[src/rtl/gfx256_fragment.sv]
// Fragment stage: accepts one pixel from the clipper, optionally fetches and colour-keys
// a texel, then hands the pixel to the blender and acknowledges it upstream.
module gfx256_fragment #(
   parameter int point_width = 16
) (
   input  logic                   clk_i,
   input  logic                   rst_i,
   input  logic                   texture_enable_i,
   input  logic                   colorkey_enable_i,
   input  logic [31:0]            colorkey_i,
   input  logic [31:0]            tex0_base_i,
   input  logic [point_width-1:0] tex0_size_x_i,
   input  logic [point_width-1:0] tex0_size_y_i,
   input  logic [point_width-1:0] pixel_x_i,
   input  logic [point_width-1:0] pixel_y_i,
   input  logic [point_width-1:0] pixel_z_i,
   input  logic [point_width-1:0] u_i,
   input  logic [point_width-1:0] v_i,
   input  logic [7:0]             a_i,
   input  logic [31:0]            color_i,
   input  logic                   write_i,
   output logic                   ack_o,
   output logic                   tex_request_o,
   output logic [31:0]            tex_addr_o,
   input  logic                   tex_ack_i,
   input  logic [31:0]            tex_data_i,
   input  logic                   wbm_busy_i,
   output logic [point_width-1:0] pixel_x_o,
   output logic [point_width-1:0] pixel_y_o,
   output logic [point_width-1:0] pixel_z_o,
   output logic [7:0]             a_o,
   output logic [31:0]            color_o,
   output logic                   write_o,
   input  logic                   ack_i
);

   typedef enum logic [1:0] {
      IDLE     = 2'd0,
      TEX_ADDR = 2'd1,
      TEX_READ = 2'd2,
      WRITE    = 2'd3
   } state_e;

   state_e state_q, state_d;

   logic [point_width-1:0] pixel_x_q, pixel_x_d;
   logic [point_width-1:0] pixel_y_q, pixel_y_d;
   logic [point_width-1:0] pixel_z_q, pixel_z_d;
   logic [7:0]             a_q, a_d;
   logic [31:0]            color_q, color_d;
   logic                   write_q, write_d;
   logic                   ack_q, ack_d;
   logic                   tex_request_q, tex_request_d;
   logic [31:0]            tex_addr_q, tex_addr_d;
   logic [point_width-1:0] u_q, u_d;
   logic [point_width-1:0] v_q, v_d;
   logic [point_width-1:0] size_x_q, size_x_d;
   logic [31:0]            base_q, base_d;

   logic accept;
   logic tex_done;
   logic key_hit;

   // Clamp a texture coordinate to the last texel; an empty texture pins it to 0.
   function automatic logic [point_width-1:0] clamp_coord(
      input logic [point_width-1:0] coord,
      input logic [point_width-1:0] size
   );
      if (size == '0) begin
         return '0;
      end
      if (coord >= size) begin
         return size - point_width'(1);
      end
      return coord;
   endfunction

   // The cycle that carries ack_o is the upstream's release cycle, so write_i is ignored then.
   assign accept   = (state_q == IDLE) && write_i && !ack_q;
   assign tex_done = (state_q == TEX_READ) && tex_request_q && tex_ack_i;
   assign key_hit  = colorkey_enable_i && (tex_data_i == colorkey_i);

   always_ff @(posedge clk_i or negedge rst_i) begin
      if (!rst_i) begin
         state_q <= IDLE;
      end else begin
         // NOTE: registers take non-blocking assignments so every flop samples pre-edge values.
         state_q <= state_d;
      end
   end

   always_comb begin
      // NOTE: a default for every comb output first, so no path can infer a latch.
      state_d = state_q;
      unique case (state_q)
         IDLE:     if (accept) state_d = texture_enable_i ? TEX_ADDR : WRITE;
         TEX_ADDR: state_d = TEX_READ;
         TEX_READ: if (tex_done) state_d = key_hit ? IDLE : WRITE;
         WRITE:    if (ack_i) state_d = IDLE;
         default:  state_d = IDLE;
      endcase
   end

   always_comb begin
      pixel_x_d     = pixel_x_q;
      pixel_y_d     = pixel_y_q;
      pixel_z_d     = pixel_z_q;
      a_d           = a_q;
      color_d       = color_q;
      write_d       = write_q;
      ack_d         = 1'b0;
      tex_request_d = tex_request_q;
      tex_addr_d    = tex_addr_q;
      u_d           = u_q;
      v_d           = v_q;
      size_x_d      = size_x_q;
      base_d        = base_q;

      unique case (state_q)
         IDLE: begin
            if (accept) begin
               pixel_x_d = pixel_x_i;
               pixel_y_d = pixel_y_i;
               pixel_z_d = pixel_z_i;
               a_d       = a_i;
               if (texture_enable_i) begin
                  u_d      = clamp_coord(u_i, tex0_size_x_i);
                  v_d      = clamp_coord(v_i, tex0_size_y_i);
                  size_x_d = tex0_size_x_i;
                  base_d   = tex0_base_i;
               end else begin
                  color_d = color_i;
                  write_d = 1'b1;
               end
            end
         end
         TEX_ADDR: begin
            // Texels are 32 bits; the byte address wraps at 32 bits.
            tex_addr_d = base_q + ((32'(v_q) * 32'(size_x_q) + 32'(u_q)) << 2);
         end
         TEX_READ: begin
            if (tex_done) begin
               tex_request_d = 1'b0;
               if (key_hit) begin
                  ack_d = 1'b1;
               end else begin
                  color_d = tex_data_i;
                  write_d = 1'b1;
               end
            end else if (!tex_request_q && !wbm_busy_i) begin
               tex_request_d = 1'b1;
            end
         end
         WRITE: begin
            if (ack_i) begin
               write_d = 1'b0;
               ack_d   = 1'b1;
            end
         end
         default: ;
      endcase
   end

   always_ff @(posedge clk_i or negedge rst_i) begin
      if (!rst_i) begin
         pixel_x_q     <= '0;
         pixel_y_q     <= '0;
         pixel_z_q     <= '0;
         a_q           <= '0;
         color_q       <= '0;
         write_q       <= 1'b0;
         ack_q         <= 1'b0;
         tex_request_q <= 1'b0;
         tex_addr_q    <= '0;
         u_q           <= '0;
         v_q           <= '0;
         size_x_q      <= '0;
         base_q        <= '0;
      end else begin
         pixel_x_q     <= pixel_x_d;
         pixel_y_q     <= pixel_y_d;
         pixel_z_q     <= pixel_z_d;
         a_q           <= a_d;
         color_q       <= color_d;
         write_q       <= write_d;
         ack_q         <= ack_d;
         tex_request_q <= tex_request_d;
         tex_addr_q    <= tex_addr_d;
         u_q           <= u_d;
         v_q           <= v_d;
         size_x_q      <= size_x_d;
         base_q        <= base_d;
      end
   end

   assign pixel_x_o     = pixel_x_q;
   assign pixel_y_o     = pixel_y_q;
   assign pixel_z_o     = pixel_z_q;
   assign a_o           = a_q;
   assign color_o       = color_q;
   assign write_o       = write_q;
   assign ack_o         = ack_q;
   assign tex_request_o = tex_request_q;
   assign tex_addr_o    = tex_addr_q;

endmodule

[config.mk]
export PLATFORM = asap7
export DESIGN_NAME = gfx256_fragment
export DESIGN_NICKNAME = d
export VERILOG_FILES = /design/src/rtl/gfx256_fragment.sv
export SDC_FILE = /design/constraint.sdc
export NUM_CORES = 1
export LEC_CHECK = 0
export BUFFER_PORTS_ARGS = -buffer_cell BUFx4_ASAP7_75t_R
export CELL_PAD_IN_SITES_DETAIL_PLACEMENT = 1
export CELL_PAD_IN_SITES_GLOBAL_PLACEMENT = 2
export CORE_ASPECT_RATIO = 1.2
export CORE_MARGIN = 1
export CORE_UTILIZATION = 38
export CORNER = TC
export CTS_BUF_LIST = BUFx8_ASAP7_75t_R
export DETAILED_ROUTE_END_ITERATION = 16
export PLACE_DENSITY = 0.91
export SETUP_SLACK_MARGIN = 15.0
export SYNTH_ARGS = -nofsm -noshare
export SYNTH_HDL_FRONTEND = slang
export SYNTH_SLANG_ARGS = --single-unit
[constraint.sdc]
# times in ps, capacitances in fF
create_clock -name clk_i -period 1530 [get_ports clk_i]
set_clock_uncertainty 15 [all_clocks]
set_input_delay 306 -clock clk_i [delete_from_list [all_inputs] [get_ports clk_i]]
set_output_delay 306 -clock clk_i [all_outputs]
set_load 5 [all_outputs]
* After elaboration in Yosys (flattened, before gate mapping)
Index checks and enable logic that the tools add are counted.
** Word-level totals
- Output and inout bits :: 123
- Bits in registers :: 205
- Logic and storage cells :: 100
- Input bits :: 256
** Cells by class
- Muxes and demuxes :: 49
- Equal/unequal tests :: 9
- $mul :: 1
- Reductions and logical operators :: 21
- $add $sub $neg :: 4
- $lt $le $gt $ge :: 2
** Operators by type and width (count)
- $mux 16 :: 8
- $mux 32 :: 4
- $pmux 32 s2 :: 1
- $add 32x32->32 :: 1
- $eq 32x32->1 :: 1
- $ge 16x16->1 :: 2
- $logic_not 16->1 :: 2
- $sub 16x1->16 const B :: 2
- $add 30x16->30 :: 1
- $mul 16x16->30 :: 1
- $mux 1 :: 28
- $mux 2 :: 5
- $ne 2x2->1 const B :: 5
- $pmux 2 s4 :: 1
- $logic_and 1x1->1 :: 6
- $reduce_and 3->1 :: 2
- $reduce_and 6->1 :: 1
- $reduce_and 5->1 :: 1
- $eq 2x2->1 const B :: 2
- $reduce_and 2->1 :: 2
- $reduce_bool 2->1 :: 2
- $logic_not 1->1 :: 3
- $pmux 1 s3 :: 1
- $reduce_bool 3->1 :: 1
- other kinds (3) :: 3

* Longest topological paths before layout
Gate-level depths: netlist of run 1.
- Depth after elaboration :: 11
- Gate-level depth with buffers :: 31
- Mapped depth without buffers :: 28

* Worst setup path after synthesis of run 1
OpenSTA, ideal clock, no wires.
- Path kind :: reg2reg
- From :: reg size_x_q[1]
- To :: reg tex_addr_q[31] (netlist: tex_addr_o[31])
- Stages on the path, launching flop included :: 31
- Setup slack :: 418.6 ps
- Setup time :: 28.2 ps
- Arrival time :: 1068.1 ps
- Required time :: 1486.8 ps
- Period minus slack after synthesis :: 1111.4 ps
- Buffers on the path :: 4
- Cells stage by stage :: DFFASRHQNx1 > BUFx2 > BUFx2 > NOR2x1 > FAx1 > INVx1 > FAx1 > BUFx2 > OR3x1 > FAx1 > XOR2x2 > FAx1 > BUFx2 > INVx1 > NAND2x1 > OA21x2 > OA31x2 > AND2x2 > XNOR2x2 > MAJx2 > NOR2x1 > AO21x1 > FAx1 > OA211x2 > OAI21x1 > MAJx2 > MAJx2 > AOI21x1 > OA31x2 > OA211x2 > AOI221x1
** Between the ends
- Word-level cells in the longest chain between the ends :: 3
** Ends and longest elaborated chain
- from (decl) :: RTL line 57 : logic [point_width-1:0] size_x_q, size_x_d;
- from (signal assigned) :: RTL line 191 : size_x_q <= size_x_d;
- $mul 16x16->30 :: RTL line 139 : tex_addr_d = base_q + ((32'(v_q) * 32'(size_x_q) + 32'(u_q)) << 2);
- $add 30x16->30 :: RTL line 139
- $add 32x32->32 :: RTL line 139
- to (signal assigned) :: RTL line 188 : tex_addr_q <= tex_addr_d;
- to (decl) :: RTL line 54 : logic [31:0] tex_addr_q, tex_addr_d;
No other way between the ends.
A chain may end at the register's enable or synchronous reset.

* Final worst setup path of run 1
- From :: reg size_x_q[3]
- To :: reg tex_addr_q[31] (netlist: tex_addr_o[31])
The elaborated chain is that of the path after synthesis.

==> results of run 1 <==
## per-stage QoR
step                      cells  cell area [sq um]  worst slack [ps]  hold slack (ps)  utilization
after floorplan            2836                329               419             40.0            -
after global placement     3389                368               183             42.0        0.440
after detailed placement   3389                368               149             42.9        0.440
after CTS                  3432                374               142             42.7        0.448
after global routing       3434                375               202             43.2        0.448
final                      3434                375               246             42.7        0.448
## how the worst min path moves through the flow
stage,end,slack (ps)
after floorplan,write_o,40
after global placement,write_o,42
after detailed placement,write_o,43
after CTS,write_o,43
after global routing,write_o,43
final,write_o,43
## worst register-to-register path, stage delays in order (launching register included)
cell and delay, ps:
DFFASRHQNx1 134, NOR2x1 44, FAx1 64, BUFx3 37, XNOR2x2 37, XNOR2x2 38
FAx1 144, FAx1 150, INVx1 30, FAx1 99, FAx1 61, INVx1 22
MAJx2 34, MAJx2 32, MAJx2 32, NOR2x1 11, AO21x1 20, FAx1 28
OA211x2 43, OAI21x1 20, MAJx2 28, MAJx2 29, AOI21x1 22, OA31x2 34
OA211x2 34, AOI221x1 15
## registers in the layout (all words and copies together) (netlist names)
register       count
size_x_q          16
a_o                8
u_q               16
write_o            1
ack_o              1
pixel_z_o         16
pixel_y_o         16
tex_request_o      1
pixel_x_o         16
v_q               16
tex_addr_o        32
base_q            32
state_q            2
color_o           32
## area by class of cell
cell class | count | area (sq um) | share of cell area
Clock buffer | 33 | 5.77 | 0.0154
Clock inverter | 10 | 0.642 | 0.00171
Inverter | 528 | 23.1 | 0.0617
Multi-Input combinational cell | 1758 | 209 | 0.558
Sequential cell | 205 | 77.7 | 0.207
Tap cell | 293 | 8.54 | 0.0228
Tie cell | 205 | 8.97 | 0.0239
Timing Repair Buffer | 402 | 40.8 | 0.109
## cell usage in the layout (no fill, tap or decap), types with 26 or more instances in the layout
master / Yosys / final
NAND2x1: 115 / 115
INVx1: 528 / 532
OA21x2: 93 / 93
FAx1: 209 / 209
DFFASRHQNx1: 205 / 205
OR4x1: 26 / 26
OR2x2: 98 / 98
AO21x1: 225 / 224
XOR2x2: 84 / 84
OA211x2: 46 / 46
AND2x2: 50 / 50
MAJx2: 60 / 60
NOR2x1: 333 / 333
BUFx8: 0 / 33
TIEHIx1: 1 / 205
XNOR2x2: 120 / 120
AND3x1: 69 / 69
BUFx4: 0 / 377
OR3x1: 63 / 63
## routing by layer
metal | vias up | global-route usage | part of all wire
M1 | 8569 | - | -
M4 | 199 | 0.0376 | 0.11
M7 | - | 0 | 0
M3 | 1253 | 0.233 | 0.52
M2 | 13500 | 0.229 | 0.34
M6 | 0 | 0 | 0
M5 | 0 | 0.0219 | 0.030
## cell families (layout without fill, tap and decap cells)
| logic type | Yosys count | in the layout | synth area share |
|---|---|---|---|
| compound gates | 487 | 487 | 0.166 |
| xor+xnor | 208 | 208 | 0.104 |
| fa+ha+maj | 269 | 269 | 0.158 |
| buf+inv | 668 | 973 | 0.104 |
| flops | 205 | 205 | 0.243 |
| other cells | 1 | 205 | 0.000137 |
| simple gates | 794 | 794 | 0.224 |
==> qor.yml, run 1 <==
grt_usage: 0.108
rr_worst_depth: 25
syn_inst: 2632
ys.flop_type: "DFFASRHQNx1"
grt_setup_unrepaired: "false"
maxSlewViolCount: 0
reg2reg_from: "size_x_q[3]"
cts_setup_buffers: 0
avgSynthCellArea_sq_um: 0.122
yosys.area.top_type_share: 0.243
vias: 23500
antenna_cells: 0
drive_above_1_share: 0.326
fp-row-count: 117
endpoint: "tex_addr_o[31]"
setup_viol: 0
grt_overflow: 0
place_congestion: 0.583
die_y_um: 33.8
yosys.area.top_type: "DFFASRHQNx1"
cp-end-kind: "flop"
totalWireLength_mm: 8.71
reg2reg_slack_ps: 246
grt_pass1_vias: 23300
antenna_left: 0
finalCritPeriodShare: 0.839
cp_common_cell: "FAx1"
hpwl_mm: 7.24
startpoint: "size_x_q[3]"
wl_m4_um: 927
synthesis.area_sq_um: 320
r2r-end: "tex_addr_o[31]"
synth.area.top_cells: "DFFASRHQNx1 24%, FAx1 13%, NOR2x1 9.1%, INVx1 7.2%, AO21x1 6.1%"
grt_max_degree: 94
finalSetupTns_ps: 0
fillers: 5613
firstDrtPassIters: 4
io_buffers: 378
start_util: 0.383
cts_tree: "done"
path_max_fanout: 18
min_delay_path_depth: 1
yosysWarnings: 1
synth_cell_types: 45
status: "finished clean"
cts_max_level: 1
m3WireLength_mm: 4.52
slowest_stage: "FAx1"
clock.fmax_mhz: 779
synth.most_common_cell: "INVx1"
slowest_delay_ps: 149
coreArea_sq_um: 836
crit_cells: 25
hold_start: "write_o"
die_w_um: 28.5
cts.repair.resized: 0
cts_buffers: 27
final_hold_viol_count: 0
grt_pass1_wl_mm: 13.3
async_reset_ff_frac: 1.00
worst_hold_path_type: "flop to flop"
io_pins: 379
critPathRequiredTime_ps: 1573
areaGrowthSynthToFinish_pct: 17.0
crit_buf_inv: 3
fin_crit_ps: 1284
ys_ff_latch: 205
wl_m2_mm: 3.00
worst_path_dominant_cell_family: "adder cells"
clk_path_buf_depth: 3
ys_seq_area_frac: 0.243
tightest_slew_ps: 272
routedWlPerCell_um: 2.54
crit_type: "flop to flop"
cts_hold_buf: 0
startpoint_type: "flop"
fp.dieArea_sq_um: 963
critPathArrivalTime_ps: 1328
drv_cap: 0
path_clk_slew_ps: 14
nNetsFinal: 3592
viasPerCell: 6.85
drtIter0Drc: 530
clkSinkCount: 205
slew_headroom: 0.150
drc: 0
clk_latency_ps: 89
synthTopCellsByCount: "528 x INVx1, 333 x NOR2x1, 225 x AO21x1"
cts_root_buf: "BUFx8"
Power of run 1 is left out: the tool's default activity adds up to more than one toggle a clock period on the data nets, which glitch-free logic cannot reach.
==> run 2: changes to the inputs <==
Settings changed: CORE_UTILIZATION 38 to 34, PLACE_DENSITY 0.91 to 0.87.
Clock period 1530 ps to 1070 ps, I/O delays scaled along.
==> run 2 against run 1 <==
The flow now finishes with violations (slew limit). Utilization fell by 3.4 points. Wire length about the same. Sequential cell count unchanged. Global-route usage decreased by 1.1 points. Design area is 3.6% higher. Die area rose by 11%. Register-to-register slack lost 210 ps. Sequential share of layout area decreased by 0.72 points. Final cell count rose by 4.4%. Non-clock buffer count rose by 132. Critical endpoint unchanged. Largest cell class unchanged.
==> qor.yml, run 2 (same netlist as run 1, synthesis figures left out) <==
status: "finished with violations"  # was finished clean
violations: "slew limit"
cts_hold_buf: 0  # unchanged
clkSinkCount: 205  # unchanged
maxSlewViolCount: 37  # was 0
totalWireLength_mm: 8.71  # about the same
worst_path_dominant_cell_family: "adder cells"  # unchanged
path_clk_slew_ps: 15  # was 14 ps
hold_ws_ps: 45.8  # was 42.7 ps
use_m2: 0.218  # was 0.229
path_max_fanout: 21  # was 18
slowest_delay_ps: 79  # was 149 ps
firstDrtPassIters: 4  # unchanged
io_buffers: 378  # unchanged
grt_use_m3: 0.203  # was 0.233
viasPerCell: 6.71  # was 6.85
grt_pass1_wl_mm: 13.1  # was 13.3 mm
placed_cells: 3458  # was 3,389
finalCritPeriodShare: 0.964  # was 0.839
start_util: 0.342  # was 0.383
critPathArrivalTime_ps: 1081  # was 1328 ps
wl_m2_mm: 3.15  # was 3.00 mm
cts_tree: "done"  # unchanged
min_delay_path_depth: 1  # unchanged
die_y_um: 35.6  # was 33.8 um
clk_latency_ps: 88  # was 89 ps
io_pins: 379  # unchanged
die_w_um: 30.0  # was 28.5 um
final_hold_viol_count: 0  # unchanged
place_congestion: 0.599  # was 0.583
crit_buf_inv: 5  # was 3
grt_busiest_layer: "M2"  # was M3
grt_pass1_vias: 22700  # was 23,300
startpoint_type: "flop"  # unchanged
antenna_cells: 0  # unchanged
drtIter0Drc: 564  # was 530
critPathRequiredTime_ps: 1119  # was 1573 ps
coreArea_sq_um: 937  # was 836 sq um
crit_type: "flop to flop"  # unchanged
final_common_cell: "INVx1"  # unchanged
antenna_left: 0  # unchanged
hpwl_mm: 7.22  # was 7.24 mm
tightest_slew_ps: 332  # was 272 ps
clk_path_buf_depth: 3  # unchanged
vias: 24000  # was 23,500
worst_hold_path_type: "flop to flop"  # unchanged
final_cell_mix: "534 x INVx1, 377 x BUFx4, 331 x NOR2x1"  # was 532 x INVx1, 377 x BUFx4, 333 x NOR2x1
routedWlPerCell_um: 2.43  # was 2.54 um
grt_setup_unrepaired: "true"  # was false
cts_buffers: 27  # unchanged
fp.dieArea_sq_mm: 0.00107  # was 963 sq um
grt_overflow: 0  # unchanged
cts_max_level: 1  # unchanged
drive_above_1_share: 0.355  # was 0.326
cts_root_buf: "BUFx8"  # unchanged
use_m4: 0.0324  # was 0.0376
wl_m4_um: 974  # was 927 um
areaGrowthSynthToFinish_pct: 21.2  # was 17.0%
setup_viol: 0  # unchanged
reg2reg_slack_ps: 38  # was 246 ps
nNetsFinal: 3724  # was 3,592
drc: 0  # unchanged
slowest_stage: "FAx1"  # unchanged
m3WireLength_mm: 4.33  # was 4.52 mm
clock.fmax_mhz: 969  # was 779 MHz
place_ws_ps: -30.8  # was 149 ps
fp-row-count: 124  # was 117
cp-end-kind: "flop"  # unchanged
final_cell_count_no_fill: 3586  # was 3,434
cp_common_cell: "FAx1"  # unchanged
fin_crit_ps: 1032  # was 1284 ps
drv_cap: 0  # unchanged
fin_ws_ps: 38.1  # was 246 ps
crit_cells: 25  # unchanged
grt_usage: 0.0968  # was 0.108
grt_max_degree: 126  # was 94
slew_headroom: -0.0390  # was 0.150
finalSetupTns_ps: 0  # unchanged
rr_worst_depth: 25  # unchanged
## run 2: cell count changes in the layout (fill, tap and decap cells not counted)
cell / delta
BUFx3: +114
BUFx6f: +16
NAND2x1: -3
NAND2x2: +3
INVx1: +2
NOR2x1: -2
NOR2x2: +2
BUFx10: +1
BUFx4f: +1
INVx3: +1
INVx6: -1
## run 2: final timing paths
path | from | endpoint
max | size_x_q[4] | tex_addr_o[31]
min | write_o | write_o
max reg2reg | size_x_q[4] | tex_addr_o[31]
min reg2reg | write_o | write_o
max in group asynchronous | rst_i | base_q[17]
min in group asynchronous | rst_i | color_o[10]
## run 2: layout make-up
cell class | count | area [sq um]
Tie cell | 205 | 8.97
Inverter | 528 | 23.1
Clock inverter | 12 | 0.671
Fill cell | 6134 | 548
Multi-Input combinational cell | 1758 | 209
Tap cell | 311 | 9.07
Sequential cell | 205 | 77.7
Timing Repair Buffer | 534 | 53.4
Clock buffer | 33 | 5.77
## run 2: timing repair
action,in CTS,in global routing
setup buffers,23,61
gates cloned,0,0
gates resized for setup,3,8
pin swaps,20,79
setup endpoints to repair,11,13
endpoints found under the hold margin,0,0
## run 2: metrics by stage
stage          instance area, sq um  utilization
5_1_grt                         388        0.414
4_1_cts                         382        0.408
3_3_place_gp                    374        0.399
6_report                        388        0.414
2_1_floorplan                   330            -
3_5_place_dp                    374        0.399
## run 2: metal layers
metal / vias up / share of wire
M4: 186 / 0.11
M3: 1201 / 0.50
M5: 4 / 0.029
M7: - / 0
M6: 0 / 0
M2: 13800 / 0.36
M1: 8838 / -
Power of run 2 is left out for the same reason.
==> run 3: changes to the inputs <==
Settings changed: BUFFER_PORTS_ARGS -buffer_cell BUFx4_ASAP7_75t_R to unset, CORE_UTILIZATION 34 to 38, DONT_BUFFER_PORTS set to 1, PLACE_DENSITY 0.87 to 0.91.
==> run 3 against run 2 <==
Die area is 9.9% lower. Fmax shrank 0.56%. The flow now finishes without violations. Via count is 5.6% lower. Count of clock-buffer cells in the layout increased by 1. Critical path type unchanged. Final cell count decreased by 10%. Utilization rose by 0.74 points. Non-clock buffer count is 352 lower. First-iteration DRC count decreased by 8.2%.
==> qor.yml, run 3 (same netlist as run 1, synthesis figures left out) <==
post-route-util: 0.422  # was 0.414
start_util: 0.383  # was 0.342
slowest_delay_ps: 84  # was 79 ps
vias: 22700  # was 24,000
grt_usage: 0.0965  # was 0.0968
grt_pass1_vias: 22000  # was 22,700
final_hold_viol_count: 0  # unchanged
clk_path_buf_depth: 3  # unchanged
cts_max_level: 1  # unchanged
rr_worst_depth: 25  # unchanged
hold-path-endpoint: "write_o"  # unchanged
grt_max_degree: 206  # was 126
worst_path_dominant_cell_family: "adder cells"  # unchanged
path_max_fanout: 8  # was 21
reg2reg_from: "size_x_q[5]"  # was size_x_q[4]
finalCritPeriodShare: 0.970  # was 0.964
cts_root_buf: "BUFx8"  # unchanged
cts_tree: "done"  # unchanged
antenna_left: 0  # unchanged
placed_cells: 3056  # was 3,458
worst_hold_path_type: "flop to flop"  # unchanged
dpl_cell_area_sq_um: 334  # was 374 sq um
drtIter0Drc: 518  # was 564
slowest_stage: "FAx1"  # unchanged
r2r-end: "tex_addr_o[31]"  # unchanged
regArea_sq_um: 77.7  # unchanged
fin_area_sq_um: 353  # was 388 sq um
drv_cap: 0  # unchanged
tightest_slew_ps: 262  # was 332 ps
fillers: 5368  # was 6,134
crit_type: "flop to flop"  # unchanged
crit_buf_inv: 5  # unchanged
final_common_cell: "INVx1"  # unchanged
io_buffers: 0  # was 378
critPathRequiredTime_ps: 1118  # was 1119 ps
io_pins: 379  # unchanged
fin_ws_ps: 32.4  # was 38.1 ps
startpoint_type: "flop"  # unchanged
hold_start: "write_o"  # unchanged
areaGrowthSynthToFinish_pct: 10.1  # was 21.2%
antenna_cells: 0  # unchanged
min_delay_path_depth: 1  # unchanged
clk_latency_ps: 90  # was 88 ps
cp-end-kind: "flop"  # unchanged
die_w_um: 28.5  # was 30.0 um
viasPerCell: 7.05  # was 6.71
grt_overflow: 0  # unchanged
path_clk_slew_ps: 15  # about the same
critPathArrivalTime_ps: 1086  # was 1081 ps
setup_viol: 0  # unchanged
hpwl_mm: 6.49  # was 7.22 mm
cp_common_cell: "FAx1"  # unchanged
cts_buffers: 27  # unchanged
die_y_um: 33.8  # was 35.6 um
drc: 0  # unchanged
reg2reg_slack_ps: 32  # was 38 ps
drive_above_1_share: 0.280  # was 0.355
status: "finished clean"  # was finished with violations
clock.fmax_mhz: 964  # was 969 MHz
clkSinkCount: 205  # unchanged
final_cell_mix: "531 x INVx1, 328 x NOR2x1, 223 x AO21x1"  # was 534 x INVx1, 377 x BUFx4, 331 x NOR2x1
place_congestion: 0.570  # was 0.599
maxSlewViolCount: 0  # was 37
multi_input_area_sq_um: 210  # was 209 sq um
final_cell_count_no_fill: 3219  # was 3,586
place_ws_ps: -37.8  # was -30.8 ps
nNetsFinal: 3373  # was 3,724
routedWlPerCell_um: 2.50  # was 2.43 um
fin_crit_ps: 1038  # was 1032 ps
grt_setup_unrepaired: "true"  # unchanged
fp-row-count: 117  # was 124
firstDrtPassIters: 4  # unchanged
totalWireLength_mm: 8.06  # was 8.71 mm
coreArea_sq_um: 836  # was 937 sq um
slew_headroom: 0.182  # was -0.0390
fp.dieArea_sq_um: 963  # was 0.00107 sq mm
grt_pass1_wl_mm: 12.1  # was 13.1 mm
[run 3: cell type report]
type	instances	share of cell area
Clock buffer	34	0.0169
Clock inverter	13	0.00244
Inverter	528	0.0655
Multi-Input combinational cell	1759	0.595
Sequential cell	205	0.220
Tap cell	293	0.0242
Tie cell	205	0.0254
Timing Repair Buffer	182	0.0501
[run 3: metal layers]
metal | vias up | wire [um] | GRT usage
M7 | - | 0 | 0
M6 | 0 | 0 | 0
M5 | 0 | 293 | 0.0234
M4 | 165 | 977 | 0.0369
M3 | 1376 | 4070 | 0.205
M2 | 13000 | 2710 | 0.204
M1 | 8136 | - | -
[run 3: timing repair]
action / CTS / global route
hold buffers: 0 / 0
setup buffers: 31 / 82
endpoints found under the setup margin: 13 / 13
cloned: 0 / 2
resized for setup: 1 / 18
hold endpoints to repair: 0 / 0
pin swaps: 22 / 76
[run 3: worst register-to-register path, stage by stage, from the launching register on]
cell and delay (ps):
DFFASRHQNx1 78, BUFx10 38, NOR2x2 16, FAx1 42, INVx1 20, FAx1 71
FAx1 84, FAx1 60, INVx1 20, FAx1 39, INVx1 18, FAx1 58
BUFx3 25, XOR2x2 42, NAND2x1 14, OR2x2 28, OR4x1 46, OA211x2 45
OA21x2 33, OAI21x1 19, AO33x2 36, XNOR2x1 30, XNOR2x2 52, OR3x1 35
OA211x2 34, AOI221x1 15
[run 3: worst max path at each step]
stage	cells past startpoint	endpoint	start
2_1_floorplan	30	tex_addr_o[31]	v_q[2]
3_3_place_gp	23	tex_addr_o[31]	size_x_q[5]
3_5_place_dp	23	tex_addr_o[31]	size_x_q[5]
4_1_cts	23	tex_addr_o[27]	size_x_q[2]
5_1_grt	26	tex_addr_o[27]	size_x_q[5]
6_report	25	tex_addr_o[31]	size_x_q[5]
[run 3: stage by stage]
| stage | TNS, ps | hold slack, ps |
|---|---|---|
| finish | 0 | 45.0 |
| global route | -29.5 | 46.0 |
| CTS | 0 | 44.3 |
| detailed placement | -235 | 44.6 |
| global placement | -79.3 | 42.1 |
| floorplan | 0 | 40.0 |
Power of run 3 is left out for the same reason.
